--- src/rtl/seq_det_pkg.sv ---
// Shared helpers for the serial pattern detector: state-width sizing and the
// KMP transition function used to build the next-state table at elaboration.
package seq_det_pkg;

  function automatic int state_width(input int len);
    return (len < 1) ? 1 : $clog2(len + 1);
  endfunction

  // Next state from state k (k leading bits matched) after bit x: the longest
  // suffix of (matched prefix, x) that is also a pattern prefix, capped at len.
  function automatic int kmp_next(input logic [31:0] pattern, input int len,
                                  input int k, input logic x);
    logic [32:0] s;
    logic        ok;
    int          best;
    s    = '0;
    best = 0;
    for (int i = 0; i < 32; i++) begin
      if (i < k) s[i] = pattern[len-1-i];
    end
    s[k] = x;
    for (int j = 1; j <= 32; j++) begin
      if (j <= k + 1 && j <= len) begin
        ok = 1'b1;
        for (int i = 0; i < 32; i++) begin
          if (i < j && s[k+1-j+i] != pattern[len-1-i]) ok = 1'b0;
        end
        if (ok) best = j;
      end
    end
    return best;
  endfunction

endpackage

--- src/rtl/sat_counter.sv ---
// Saturating up-counter with synchronous clear (clear wins over increment)
// and asynchronous active-low reset.
module sat_counter #(
  parameter int W = 8
) (
  input  logic         clk,
  input  logic         rst,
  input  logic         clr,
  input  logic         inc,
  output logic [W-1:0] q
);

  localparam logic [W-1:0] MAX = '1;

  // NOTE: sequential state uses non-blocking assignments so every flop samples
  // pre-edge values regardless of process evaluation order.
  always_ff @(posedge clk or negedge rst) begin
    if (!rst) begin
      q <= '0;
    end else if (clr) begin
      q <= '0;
    end else if (inc && q != MAX) begin
      q <= q + 1'b1;
    end
  end

endmodule

--- src/rtl/moore_seq_detector.sv ---
// Parametrised Moore serial pattern detector (MSB first) with overlap mode,
// input-qualify enable and a saturating match counter.
module moore_seq_detector
  import seq_det_pkg::*;
#(
  parameter int                   PAT_LEN = 4,
  parameter logic [PAT_LEN-1:0]   PATTERN = 4'b1011,
  parameter bit                   OVERLAP = 1'b1,
  parameter int                   CNT_W   = 8,
  localparam int                  STATE_W = state_width(PAT_LEN)
) (
  input  logic               clk,
  input  logic               rst,
  input  logic               en,
  input  logic               X,
  input  logic               cnt_clr,
  output logic               outp,
  output logic [STATE_W-1:0] Estado,
  output logic [CNT_W-1:0]   match_cnt
);

  localparam logic [STATE_W-1:0] MATCH_ST = STATE_W'(PAT_LEN);

  logic [STATE_W-1:0] state_q;
  logic [STATE_W-1:0] nxt_state;
  logic [STATE_W-1:0] nxt_tab [0:PAT_LEN][0:1];

  // Constant transition table; the match row restarts from the KMP failure
  // state when overlapping, or from state 0 when not.
  for (genvar k = 0; k <= PAT_LEN; k++) begin : g_row
    for (genvar b = 0; b < 2; b++) begin : g_bit
      localparam int SRC = (k == PAT_LEN && !OVERLAP) ? 0 : k;
      assign nxt_tab[k][b] = STATE_W'(kmp_next(32'(PATTERN), PAT_LEN, SRC, 1'(b)));
    end
  end

  // NOTE: nxt_state gets a default before any branch so no path leaves it
  // unassigned, which would otherwise infer a latch.
  always_comb begin
    nxt_state = state_q;
    if (state_q > MATCH_ST) begin
      nxt_state = '0;
    end else if (en) begin
      nxt_state = nxt_tab[state_q][X];
    end
  end

  always_ff @(posedge clk or negedge rst) begin
    if (!rst) begin
      state_q <= '0;
      outp    <= 1'b0;
    end else begin
      state_q <= nxt_state;
      outp    <= (nxt_state == MATCH_ST);
    end
  end

  assign Estado = state_q;

  sat_counter #(
    .W (CNT_W)
  ) u_cnt (
    .clk (clk),
    .rst (rst),
    .clr (cnt_clr),
    .inc (en && (nxt_state == MATCH_ST)),
    .q   (match_cnt)
  );

endmodule
--- config.mk ---
export PLATFORM = ihp-sg13g2
export DESIGN_NAME = moore_seq_detector
export DESIGN_NICKNAME = d
export VERILOG_FILES = /design/src/rtl/seq_det_pkg.sv /design/src/rtl/sat_counter.sv /design/src/rtl/moore_seq_detector.sv
export SDC_FILE = /design/constraint.sdc
export NUM_CORES = 1
export LEC_CHECK = 0
export ABC_CLOCK_PERIOD_IN_PS = 1800
export BUFFER_PORTS_ARGS = -buffer_cell sg13g2_buf_2
export CAP_MARGIN = 20
export CORE_AREA = 18 18 81 84
export DETAILED_ROUTE_END_ITERATION = 8
export DIE_AREA = 0 0 99 102
export PLACE_DENSITY_LB_ADDON = 0.08
export SLEW_MARGIN = 0
export SYNTH_ARGS = -nofsm -noshare
export SYNTH_HDL_FRONTEND = slang
export SYNTH_HIERARCHICAL = 1
export SYNTH_SLANG_ARGS = --single-unit
--- constraint.sdc ---
create_clock -name clk -period 1.8 [get_ports clk]
set_clock_uncertainty 0.15 [all_clocks]
set_input_delay 0.09 -clock clk [delete_from_list [all_inputs] [get_ports clk]]
set_output_delay 0.09 -clock clk [all_outputs]
set_load 0.1 [all_outputs]
# [Word-level counts from Yosys, hierarchy flattened]
# Memory sizes are Yosys's and may differ from the RTL's.
# Index checks and enable logic that the tools add are counted.
[word_totals] ff_bits=12 mem_bits_ro=48 input_bits=5 output_inout_bits=12 mem_count=1
[classes] add_sub_neg=1 magnitude_cmp=3 eq_ne=2 mux=9 n_bitwise=2 reduce_logical=3
[mem_list] name="(no name shown)" depth=8 width=6 read_ports=1 rd_ports_with_merged_regs=0 write_ports=0 line="moore_seq_detector.sv:44" text="nxt_state = nxt_tab[state_q][X];"
[ops] operator="$mux 8" count=2
[ops] operator="$mux 3" count=5
[ops] operator="$mux 6" count=2
[ops] operator="$add 8x1->8 const B" count=1
[ops] operator="$ne 8x8->1 const B" count=1
[ops] operator="$ge 4x4->1 const B" count=1
[ops] operator="$not 3->4" count=1
[ops] operator="$eq 3x3->1 const B" count=1
[ops] operator="$gt 3x3->1 const B" count=1
[ops] operator="$ge 2x2->1 const B" count=1
[ops] operator="$logic_and 1x1->1" count=2
[ops] operator="$not 1->2" count=1
[ops] operator="$reduce_bool 2->1" count=1

# [Longest topological paths before layout]
# Gate-level depths: netlist of the first run.
[depth] depth_word=14 ltp_mapped=6 depth_no_buf=6

# [Modules after synthesis]
# The synthesis of the first run kept the hierarchy.
[modules_own_cells] mod="sat_counter" instances=1 cells_each=43 area_each_um2=720.3
[modules_own_cells] mod="moore_seq_detector" instances=1 cells_each=21 area_each_um2=312.1

# [Worst setup path before layout of the first run]
# OpenSTA, ideal clock, no wires.
[synth_path] kind="register to register" startpoint="register state_q[0] (netlist: Estado[0])" endpoint="register u_cnt.q[5]" setup_ps=117 arrival_time_ps=1472 t_required_ps=1533 setup_slack_ps=61 stages_incl_launch_ff=7 path_buffers=0 period_less_slack_ps=1739 cell_sequence="dfrbpq_1 -> nor2b_2 -> and4_1 -> nand4_1 -> nor2_1 -> mux2_1 -> and2_1"
[synth_via] elab_chain_len=13 elab_cells_between_ends=14
[synth_lines] element="start, declared" line="moore_seq_detector.sv:24" text="logic [STATE_W-1:0] state_q;"
[synth_lines] element="start signal, assigned" line="moore_seq_detector.sv:53" text="state_q <= nxt_state;"
[synth_lines] element="$not 3->4 (implied by the code)" line="moore_seq_detector.sv:44"
[synth_lines] element="$mem_v2 8x6"
[synth_lines] element="$mux 6 (implied by the code) (2 in a row)" line="moore_seq_detector.sv:44"
[synth_lines] element="$mux 3 (implied by the code) (3 in a row)" line="moore_seq_detector.sv:44"
[synth_lines] element="$mux 3" line="moore_seq_detector.sv:43" text="end else if (en) begin"
[synth_lines] element="$mux 3 *" line="moore_seq_detector.sv:41" text="if (state_q > MATCH_ST) begin"
[synth_lines] element="$eq 3x3->1 *" line="moore_seq_detector.sv:66" text=".inc (en && (nxt_state == MATCH_ST)),"
[synth_lines] element="$logic_and 1x1->1 *" line="moore_seq_detector.sv:66"
[synth_lines] element="$logic_and 1x1->1 *" line="sat_counter.sv:22" text="end else if (inc && q != MAX) begin"
[synth_lines] element="$reduce_bool 2->1 (no line) *"
[synth_lines] element="end signal, assigned" line="sat_counter.sv:23" text="q <= q + 1'b1;"
[synth_lines] element="end, declared" line="sat_counter.sv:10" text="output logic [W-1:0] q"
# Mark *: on every way between the ends. The rest lies on a longest branch, timed or not. The select of a mux whose other input is x is not followed.
# A chain may end at the register's enable or synchronous reset.

# [Worst setup path in the final report of the first run]
[layout_path] startpoint="register state_q[0] (netlist: Estado[0])" endpoint="register u_cnt.q[4]"
# The elaborated chain is that of the path after synthesis.

==> qor.csv, run 1 <==
metric;value;unit
cp.depth;6;
pre_cts_slack;0.324;ns
clkTransAtPathRegs;0.07;ns
wl_metal2;1.18;mm
antenna_found_initial;0;
p_clk_share;14.5;%
hold_class;register to register;
min_from;u_cnt/q[7]$_DFFE_PN0P_;
tns;0;ns
die_h;102;um
yosysSeqAreaShare;52.2;%
critPathKind;register to register;
p_leak;172;nW
rsz0062_at_grt;false;
reg2reg_to;u_cnt/q[4]$_DFFE_PN0P_;
grt_pass1_vias;509;
grt_max_degree;9;
antenna_cells;0;
drc;0;
fanout_violations;0;
combPwrFrac;24.5;%
fin_cells;89;
clockRootBuffer;buf_2;
setup-violations-final;0;
placed_cells_incl_taps;80;
yosys_warnings;4;
cpPeakStageDelay;0.25;ns
clk_latency;0.17;ns
metal3WireLength;852;um
slowest_stage;dfrbpq_1;
grt_use_metal2;8.60;%
outcome;completed;
metal3_usage;4.09;%
synthToLayoutAreaGrowth;25.1;%
gr-total-overflow;0;
finalHoldViolations;0;
rows;17;
core;0.00401;mm2
clock_path_buffers;2;
p_int;0.434;mW
ir_worst_vdd;0.00166;V
syn_inst;64;
tightest_slew;0.237;ns
rr_worst_depth;6;
vias;505;
powerDensity;469;mW/mm2
fmax;0.673;GHz
post-route-period-util;82.6;%
cp-startpoint;Estado[0]$_DFF_PN0_;
start_kind;register;
drtIter0Drc;27;
post_cts_resized;0;
syn-num-nets;69;
synth.avg_cell_area;16.1;um2
crit_required;1.71;ns
gp_congestion;0.470;
layout_commonest_cell;buf_2;
grt_usage;3.06;%
finalWorstSetupSlack;0.314;ns
io_buffers;16;
antenna_left;0;
ys_ff_latch;11;
avgViaCountPerCell;5.67;
netlist-cell-type-count;21;
slew_headroom;90.5;%
metal4_wirelength;31;um
layout_common_cells;19 x buf_2, 11 x dfrbpq_1, 9 x nor2_1;
wl_per_cell;23.2;um
die-area;0.0101;mm2
netlist_area;0.00103;mm2
nets;95;
hold_ws;0.185;ns
crit_buf_inv;0;
p_total;0.606;mW
worstSetupEndpoint;u_cnt/q[4]$_DFFE_PN0P_;
period_needed;1.49;ns
cp.arrival;1.39;ns
grt_pass1_wl;3.24;mm
endpoint_kind;register;
io_pins;17;
htreeDepth;1;
reg2reg_slack;0.31;ns
hpwlAfterDp;1.57;mm
cts_sinks;11;
busiest_layer;Metal2;
wl;2.07;mm
cp_max_fo;7;
drt_first_pass_iters;4;
p_switching;0.172;mW
numCtsBuffers;3;
r2r_start;Estado[0]$_DFF_PN0_;
metal4_usage;0;%
swShare;28.3;%
critPathTopFamily;simple AND/OR/NAND/NOR gates;
initial_core_util;25.7;%
pwr-share-seq;61.0;%
num_tap_cells;0;
cts_tree;built;
cap_violations;0;
die_w;99;um
slew_violations;0;
layout-drive-gt1-share;24.7;%
path_cells;nor2b_2, and4_1, nand4_1, a21oi_2, nand2_2, mux2_1;
-- cell type report --
class | instances | area [um2]
clock buffers | 3 | 27.2
clock inverters | 1 | 5.44
fillers | 284 | 2720
inverters | 4 | 21.8
multi-input cells | 48 | 464
flip-flops and latches | 11 | 539
repair buffers | 22 | 234
-- worst register-to-register path, stage by stage (launching register included) --
cell and delay (ns):
dfrbpq_1 0.25, nor2b_2 0.15, and4_1 0.21, nand4_1 0.25, a21oi_2 0.16, nand2_2 0.08
mux2_1 0.13
-- Yosys cell counts --
| cell | number | area share (%) |
|---|---|---|
| nand2_2 | 1 | 1.1 |
| and2_1 | 2 | 1.8 |
| xnor2_1 | 1 | 1.4 |
| nand4_1 | 1 | 1.1 |
| nand2b_1 | 2 | 1.8 |
| nand3_1 | 2 | 1.8 |
| nand2_1 | 4 | 2.8 |
| nor2b_2 | 1 | 1.2 |
| o21ai_1 | 6 | 5.3 |
| a21oi_2 | 1 | 1.4 |
| a21o_1 | 1 | 1.2 |
| nor3_1 | 5 | 4.4 |
| mux2_1 | 2 | 3.5 |
| and4_1 | 2 | 2.8 |
| a21oi_1 | 5 | 4.4 |
| buf_1 | 1 | 0.70 |
| nor2b_1 | 2 | 1.8 |
| nor4_1 | 1 | 1.1 |
| nor2_1 | 9 | 6.3 |
| inv_1 | 4 | 2.1 |
| dfrbpq_1 | 11 | 52 |
-- cells by family (layout without fill, tap and decap cells) --
| family | Yosys count | count (layout) | share of synthesized area, % |
|---|---|---|---|
| mux | 2 | 2 | 3.51 |
| simple gates | 32 | 32 | 27.8 |
| xor+xnor | 1 | 1 | 1.41 |
| compound gates | 13 | 13 | 12.3 |
| buf+inv | 5 | 30 | 2.81 |
| flops | 11 | 11 | 52.2 |
-- sequential cells by signal (all words and copies together), names as in the netlist --
signal / flops
u_cnt/q: 8
outp: 1
Estado: 2
-- worst min path at each step --
stage	cells past startpoint	to	slack, ns
2_1_floorplan	1	u_cnt/q[3]$_DFFE_PN0P_	-0.004
3_3_place_gp	2	Estado[0]$_DFF_PN0_	0.13
3_5_place_dp	2	Estado[0]$_DFF_PN0_	0.12
4_1_cts	2	u_cnt/q[7]$_DFFE_PN0P_	0.19
5_1_grt	2	u_cnt/q[7]$_DFFE_PN0P_	0.22
6_report	2	u_cnt/q[7]$_DFFE_PN0P_	0.18
-- through the flow --
stage | utilization [%] | cell area [um2]
detailed placement | 29.4 | 1180
finish | 32.2 | 1290
CTS | 32.2 | 1290
global route | 32.2 | 1290
floorplan | - | 1030
global placement | 29.4 | 1180
-- routing by layer --
metal	share of wire, %	up-vias
Metal5	0	-
Metal4	1.5	0
Metal3	41	8
Metal2	57	217
Metal1	-	280
-- power groups by stage --
| stage | registers, mW | logic [mW] | clock network (mW) |
|---|---|---|---|
| 2_1_floorplan | 0.437 | 0.0410 | 0 |
| 3_3_place_gp | 0.376 | 0.134 | 0 |
| 3_5_place_dp | 0.376 | 0.135 | 0 |
| 4_1_cts | 0.369 | 0.149 | 0.0933 |
| 5_1_grt | 0.371 | 0.156 | 0.0997 |
| 6_report | 0.369 | 0.148 | 0.0882 |
-- timing repair --
item,4_1_cts,5_1_grt
setup buffers,0,0
hold buffers,5,0
endpoints found under the hold margin,10,0
(Power assumes the default switching activity.)
==> run 2, diff against run 1 <==
ABC_AREA = 1   (was unset)
ABC_CLOCK_PERIOD_IN_PS = 1300   (was 1800)
CORE_AREA = unset   (was 18 18 81 84)
CORE_UTILIZATION = 28   (was unset)
DIE_AREA = unset   (was 0 0 99 102)
clock period = 1.3 ns   (was 1.8 ns; I/O delays follow)
==> run 2 against run 1 <==
First-iteration DRC count up 110%. Largest power group unchanged. Maximum frequency increased by 25%. Combinational power grew 20%. Critical endpoint is now u_cnt/q[5]$_DFFE_PN0P_. Largest cell class unchanged. Clock power rose by 33%.
==> qor.csv, run 2 <==
metric;value;unit;change
wl;2.17;mm;+4.8%
critPathTopFamily;simple AND/OR/NAND/NOR gates;;
p_clk_share;14.6;%;about the same
io_buffers;16;;unchanged
synth_area_leaders;dfrbpq_1 45%, nand2_1 10%, nand3_1 7.7%, inv_1 6.4%, nand2_2 4.6%;;
powerDensity;557;mW/mm2;+19%
hold_ws;0.00780;ns;-0.177 ns
die_w;100;um;+1.1%
swShare;28.0;%;-0.34 points
num_tap_cells;0;;unchanged
syn-num-nets;92;;+33%
antenna_cells;0;;unchanged
post_cts_resized;0;;unchanged
netlist_area;0.00118;mm2;+15%
cts_setup_buffers;0;;unchanged
synthToLayoutAreaGrowth;21.6;%;
antenna_left;0;;unchanged
pwr-share-seq;63.2;%;+2.2 points
hpwlAfterDp;1.68;mm;+7.3%
slew_headroom;89.9;%;-0.60 points
rsz0062_at_grt;false;;
synthXorXnorAreaFrac;1.23;%;-0.18 points
largest_reg_flops;8;;unchanged
ys_ff_latch;11;;unchanged
clk_latency;0.16;ns;about the same
die_h;100;um;-1.9%
layout-drive-gt1-share;32.7;%;+8.0 points
cp.arrival;1.09;ns;-0.30 ns
synth_top_area_share;45.5;%;-6.7 points
grt_pass1_vias;642;;+26%
yosys.area_share.simple;36.1;%;+8.4 points
cts_tree;built;;
fanout_violations;0;;unchanged
p_switching;0.224;mW;+31%
cp_max_fo;7;;unchanged
hold_class;input port to register;;
hold_path_end;outp$_DFF_PN0_;;
cts_sinks;11;;unchanged
ir_worst_vdd;0.00325;V;+95%
rr_worst_depth;7;;+1
p_int;0.577;mW;+33%
slew_violations;0;;unchanged
finalWorstSetupSlack;0.111;ns;-0.203 ns
htreeDepth;1;;unchanged
wl_per_cell;19.2;um;-17%
path_cells;nand3_1, nor3_2, nand4_1, nand2_2, nand2_2, nand2_1, nand2_1;;
drc;0;;unchanged
drtIter0Drc;57;;+110%
antenna_found_initial;0;;unchanged
grt_pass1_wl;3.54;mm;+9.3%
avgViaCountPerCell;5.25;;-7.5%
post-route-period-util;91.4;%;+8.9 points
metal4_wirelength;2;um;-94%
start_kind;register;;
synth.avg_cell_area;13.6;um2;-16%
p_leak;158;nW;-7.9%
clock_path_buffers;2;;unchanged
cap_violations;0;;unchanged
ys_top_cells_by_count;17 x nand2_1, 14 x inv_1, 11 x dfrbpq_1, 10 x nand3_1, 6 x a21oi_1;;
grt_usage;3.32;%;+0.27 points
wl_metal2;1.16;mm;-2.2%
syn_inst;87;;+36%
nets;119;;+25%
reg2reg_slack;0.11;ns;-0.20 ns
numCtsBuffers;3;;unchanged
p_total;0.802;mW;+32%
setup-violations-final;0;;unchanged
gp_congestion;0.470;;-0.15%
combPwrFrac;22.2;%;-2.3 points
layout_common_cells;19 x buf_2, 17 x nand2_1, 15 x inv_1;;
cpPeakStageDelay;0.22;ns;-0.03 ns
hold_depth;5;;+3
core;0.00389;mm2;-3.0%
grt_max_degree;9;;unchanged
reg2reg_to;u_cnt/q[5]$_DFFE_PN0P_;;
endpoint_kind;register;;
synthMuxAreaShare;0;%;-3.5 points
die-area;0.0100;mm2;-0.87%
yosys_most_used_dff;dfrbpq_1;;
gr-total-overflow;0;;unchanged
synth_compound_area_share;7.81;%;-4.5 points
metal3WireLength;1.01;mm;+18%
yosys_warnings;4;;unchanged
regMostFlops;u_cnt/q;;
clkTransAtPathRegs;0.06;ns;about the same
yosysMostFrequentCell;nand2_1;;
initial_core_util;30.5;%;+4.7 points
crit_required;1.20;ns;-0.51 ns
outcome;completed;;
yosysSeqAreaShare;45.5;%;-6.7 points
tightest_slew;0.252;ns;+0.0150 ns
fmax;0.841;GHz;+25%
tns;0;ns;unchanged
crit_buf_inv;0;;unchanged
netlist-cell-type-count;18;;-14%
period_needed;1.19;ns;-0.297 ns
clockRootBuffer;buf_2;;
pre_cts_slack;0.140;ns;-0.185 ns
ctsHoldBuffers;3;;-2
finalHoldViolations;0;;unchanged
netlist.top_cell.by_area;dfrbpq_1;;
finish.utilization;37.0;%;+4.8 points
rows;16;;-1
min_from;X;;
vias;593;;+17%
critPathKind;register to register;;
layout_commonest_cell;buf_2;;
synth_comb_area_leader;simple AND/OR/NAND/NOR gates;;
highest_layer;Metal4;;
io_pins;17;;unchanged
r2r_start;u_cnt/q[2]$_DFFE_PN0P_;;
slowest_stage;dfrbpq_2;;
drt_first_pass_iters;3;;-1
==> run 2: cell types whose count changed in the layout (fill, tap and decap cells not counted), sizes merged, moves of 3 or more <==
cell   previous run  this run
buf              20        24
nor2b             3         0
nand2             5        22
nand3             2        10
o21ai             6         1
inv               5        17
==> run 2: cells by family after synthesis <==
logic type | count (synthesis)
AO/OA/AOI/OAI | 9
XOR/XNOR | 1
buffers and inverters | 18
flip-flops | 11
AND/OR/NAND/NOR | 48
==> run 2: metrics by stage <==
stage | cell area (um2) | cells
final | 1440 | 113
after CTS | 1440 | 113
after floorplan | 1190 | 87
after global placement | 1360 | 106
after global routing | 1440 | 113
after detailed placement | 1360 | 106
==> run 2: metal layers <==
metal   vias to the layer above  GRT usage (%)
Metal2                      253           7.52
Metal3                        2           5.94
Metal4                        0              0
Metal5                        -              0
Metal1                      338              -
==> run 2: worst max-delay path by stage <==
stage / start / end / depth (start not counted)
floorplan: u_cnt/q[0]$_DFFE_PN0P_ / u_cnt/q[2]$_DFFE_PN0P_ / 7
global placement: u_cnt/q[2]$_DFFE_PN0P_ / u_cnt/q[5]$_DFFE_PN0P_ / 7
detailed placement: u_cnt/q[2]$_DFFE_PN0P_ / u_cnt/q[4]$_DFFE_PN0P_ / 7
CTS: u_cnt/q[0]$_DFFE_PN0P_ / u_cnt/q[5]$_DFFE_PN0P_ / 7
global route: u_cnt/q[0]$_DFFE_PN0P_ / u_cnt/q[5]$_DFFE_PN0P_ / 7
finish: u_cnt/q[2]$_DFFE_PN0P_ / u_cnt/q[5]$_DFFE_PN0P_ / 7
==> run 2: final cells by class <==
type / count / area, um2
clock buffers: 3 / 27.2
clock inverters: 1 / 5.44
fillers: 262 / 2450
inverters: 16 / 94.3
multi-input cells: 58 / 535
flip-flops and latches: 11 / 548
repair buffers: 24 / 230
==> run 2: power groups by stage <==
stage,Sequential [mW],Clock (mW),Combinational (mW)
finish,0.507,0.117,0.178
global route,0.509,0.135,0.188
CTS,0.507,0.121,0.180
detailed placement,0.516,0,0.174
global placement,0.516,0,0.175
floorplan,0.589,0,0.0639
==> run 2: worst register-to-register path, stage by stage, from the launching register on <==
cell	delay, ns
dfrbpq_2	0.22
nand3_1	0.13
nor3_2	0.12
nand4_1	0.16
nand2_2	0.12
nand2_2	0.09
nand2_1	0.05
nand2_1	0.05
==> run 3, diff against run 2 <==
SYNTH_HIERARCHICAL = unset   (was 1)
==> run 3 against run 2 <==
Die area is 4.2% lower. Via count rose by 0.51%. Register-to-register slack is essentially flat. Utilization grew 1.0 points. Sequential share of layout area increased by 0.35 points. Hold slack better by 0.18 ns. Final area shrank 0.25%.
==> qor.csv, run 3 <==
metric;value;unit;change
outcome;completed;;
rsz0062_at_grt;true;;
post_cts_resized;0;;unchanged
antenna_left;0;;unchanged
num_tap_cells;0;;unchanged
gr-total-overflow;0;;unchanged
layout_commonest_cell;buf_2;;
syn-num-nets;88;;-4.3%
grt_pass1_wl;3.41;mm;-3.9%
drt_first_pass_iters;3;;unchanged
wl;2.16;mm;-0.28%
ys_top_cells_by_count;18 x nand2_1, 13 x inv_1, 11 x dfrbpq_1, 10 x nand3_1, 8 x nor2_1;;
layout_common_cells;19 x buf_2, 18 x nand2_1, 14 x inv_1;;
clkTransAtPathRegs;0.07;ns;about the same
yosysSeqAreaShare;48.6;%;+3.1 points
io_buffers;16;;unchanged
vias;596;;+0.51%
die_h;97.9;um;-2.1%
antenna_cells;0;;unchanged
antenna_found_initial;0;;unchanged
rr_worst_depth;7;;unchanged
grt_pass1_vias;572;;-11%
p_leak;150;nW;-5.0%
hpwlAfterDp;1.64;mm;-2.5%
cp_max_fo;7;;unchanged
critPathKind;register to register;;
yosysMostFrequentCell;nand2_1;;
crit_required;1.20;ns;about the same
r2r_start;u_cnt.q[1]$_DFFE_PN0P_;;
initial_core_util;29.4;%;-1.1 points
largest_reg_flops;8;;unchanged
avgViaCountPerCell;5.09;;-2.9%
post-route-period-util;91.8;%;+0.33 points
netlist-cell-type-count;16;;-2
numCtsBuffers;3;;unchanged
regMostFlops;u_cnt.q;;
grt_usage;3.41;%;+0.085 points
io_pins;17;;unchanged
critPathTopFamily;simple AND/OR/NAND/NOR gates;;
cap_violations;0;;unchanged
finalHoldViolations;0;;unchanged
hold_path_end;u_cnt.q[4]$_DFFE_PN0P_;;
ys_ff_latch;11;;unchanged
dpl_cell_area;0.00130;mm2;-4.1%
grt_max_degree;8;;-1
hold_class;register to register;;
gp_congestion;0.455;;-3.2%
wl_per_cell;18.5;um;-3.7%
htreeDepth;1;;unchanged
endpoint_kind;register;;
tns;0;ns;unchanged
start_kind;register;;
synth_top_area_share;48.6;%;+3.1 points
cp.depth;7;;unchanged
powerDensity;552;mW/mm2;-0.83%
slew_violations;0;;unchanged
n_fill_cell;256;;-2.3%
die_w;97.9;um;-2.1%
fmax;0.838;GHz;-0.36%
crit_buf_inv;0;;unchanged
drtIter0Drc;18;;-68%
min_from;u_cnt.q[4]$_DFFE_PN0P_;;
syn_inst;83;;-4.6%
cts_sinks;11;;unchanged
path_cells;nand3_1, nor3_2, nand4_1, nand2_2, nand2_2, nand2_1, nand2_1;;
finalWorstSetupSlack;0.107;ns;-0.00427 ns
slew_headroom;91.4;%;+1.4 points
pre_cts_slack;0.125;ns;-0.0141 ns
slowest_stage;dfrbpq_2;;
synthToLayoutAreaGrowth;29.6;%;
clockRootBuffer;buf_2;;
regArea;552;um2;+0.66%
tightest_slew;0.216;ns;-0.0359 ns
reg2reg_slack;0.11;ns;about the same
yosys_warnings;1;;-3
placed_cells_incl_taps;104;;-1.9%
setup-violations-final;0;;unchanged
netlist_area;0.00111;mm2;-6.4%
hold_depth;2;;-3
nets;123;;+3.4%
finish.utilization;38.1;%;+1.0 points
synth.avg_cell_area;13.4;um2;-1.9%
netlist.top_cell.by_area;dfrbpq_1;;
layout-drive-gt1-share;25.6;%;-7.1 points
clock_path_buffers;2;;unchanged
synth_area_leaders;dfrbpq_1 49%, nand2_1 12%, nand3_1 8.2%, inv_1 6.4%, nor2_1 5.2%;;
multi_input_area;484;um2;-9.5%
ir_worst_vdd;0.00307;V;-5.5%
cpPeakStageDelay;0.22;ns;about the same
core;0.00377;mm2;-3.0%
cts_tree;built;;
drc;0;;unchanged
fanout_violations;0;;unchanged
rows;16;;unchanged
finalInstanceArea;0.00144;mm2;-0.25%
fin_cells;117;;+3.5%
period_needed;1.19;ns;+0.00427 ns
cp.arrival;1.10;ns;about the same
reg2reg_to;u_cnt.q[1]$_DFFE_PN0P_;;
yosys_most_used_dff;dfrbpq_1;;
die-area;0.00959;mm2;-4.2%
clk_latency;0.17;ns;about the same
## run 3: report_power, final
| part | switching (mW) | internal (mW) |
|---|---|---|
| Combinational | 0.128 | 0.0440 |
| Clock | 0.0730 | 0.0485 |
| Sequential | 0.0126 | 0.487 |
## run 3: worst reg2reg max path: cells and delay by family (launching register included)
kind | cells | stage delay (ns)
flops | 1 | 0.22
simple gates | 7 | 0.71
## run 3: layout make-up
cell class              instances  area share (%)
repair buffers                 31            20.2
inverters                      14            5.43
clock inverters                 1           0.379
flip-flops and latches         11            38.4
multi-input cells              57            33.7
clock buffers                   3            1.89
## run 3: per-layer routing
metal	routed length (um)	global-route usage, %	up-vias
Metal4	10	0	0
Metal5	0	0	-
Metal2	1090	7.33	250
Metal1	-	-	342
Metal3	1060	6.37	4
## run 3: cell families after synthesis
kind of cell           share of synthesized area [%]
buffers and inverters                           7.69
flip-flops                                      48.6
AO/OA/AOI/OAI                                   5.73
AND/OR/NAND/NOR                                 38.0
## run 3: stage by stage
| stage | total power, mW | hold WS (ns) |
|---|---|---|
| floorplan | 0.631 | -0.0323 |
| global placement | 0.673 | 0.120 |
| detailed placement | 0.672 | 0.101 |
| CTS | 0.798 | 0.184 |
| global route | 0.827 | 0.199 |
| finish | 0.793 | 0.185 |
## run 3: worst max-delay path by stage
stage                                 from                endpoint
floorplan           u_cnt.q[1]$_DFFE_PN0P_  u_cnt.q[5]$_DFFE_PN0P_
global placement    u_cnt.q[0]$_DFFE_PN0P_  u_cnt.q[5]$_DFFE_PN0P_
detailed placement  u_cnt.q[0]$_DFFE_PN0P_  u_cnt.q[1]$_DFFE_PN0P_
CTS                 u_cnt.q[0]$_DFFE_PN0P_  u_cnt.q[1]$_DFFE_PN0P_
global route        u_cnt.q[1]$_DFFE_PN0P_  u_cnt.q[1]$_DFFE_PN0P_
finish              u_cnt.q[1]$_DFFE_PN0P_  u_cnt.q[1]$_DFFE_PN0P_
## run 3: repair_timing
action,in CTS,in global routing
endpoints found under the setup margin,0,6
hold buffers,4,0
setup buffers,0,5
hold endpoints to repair,9,0
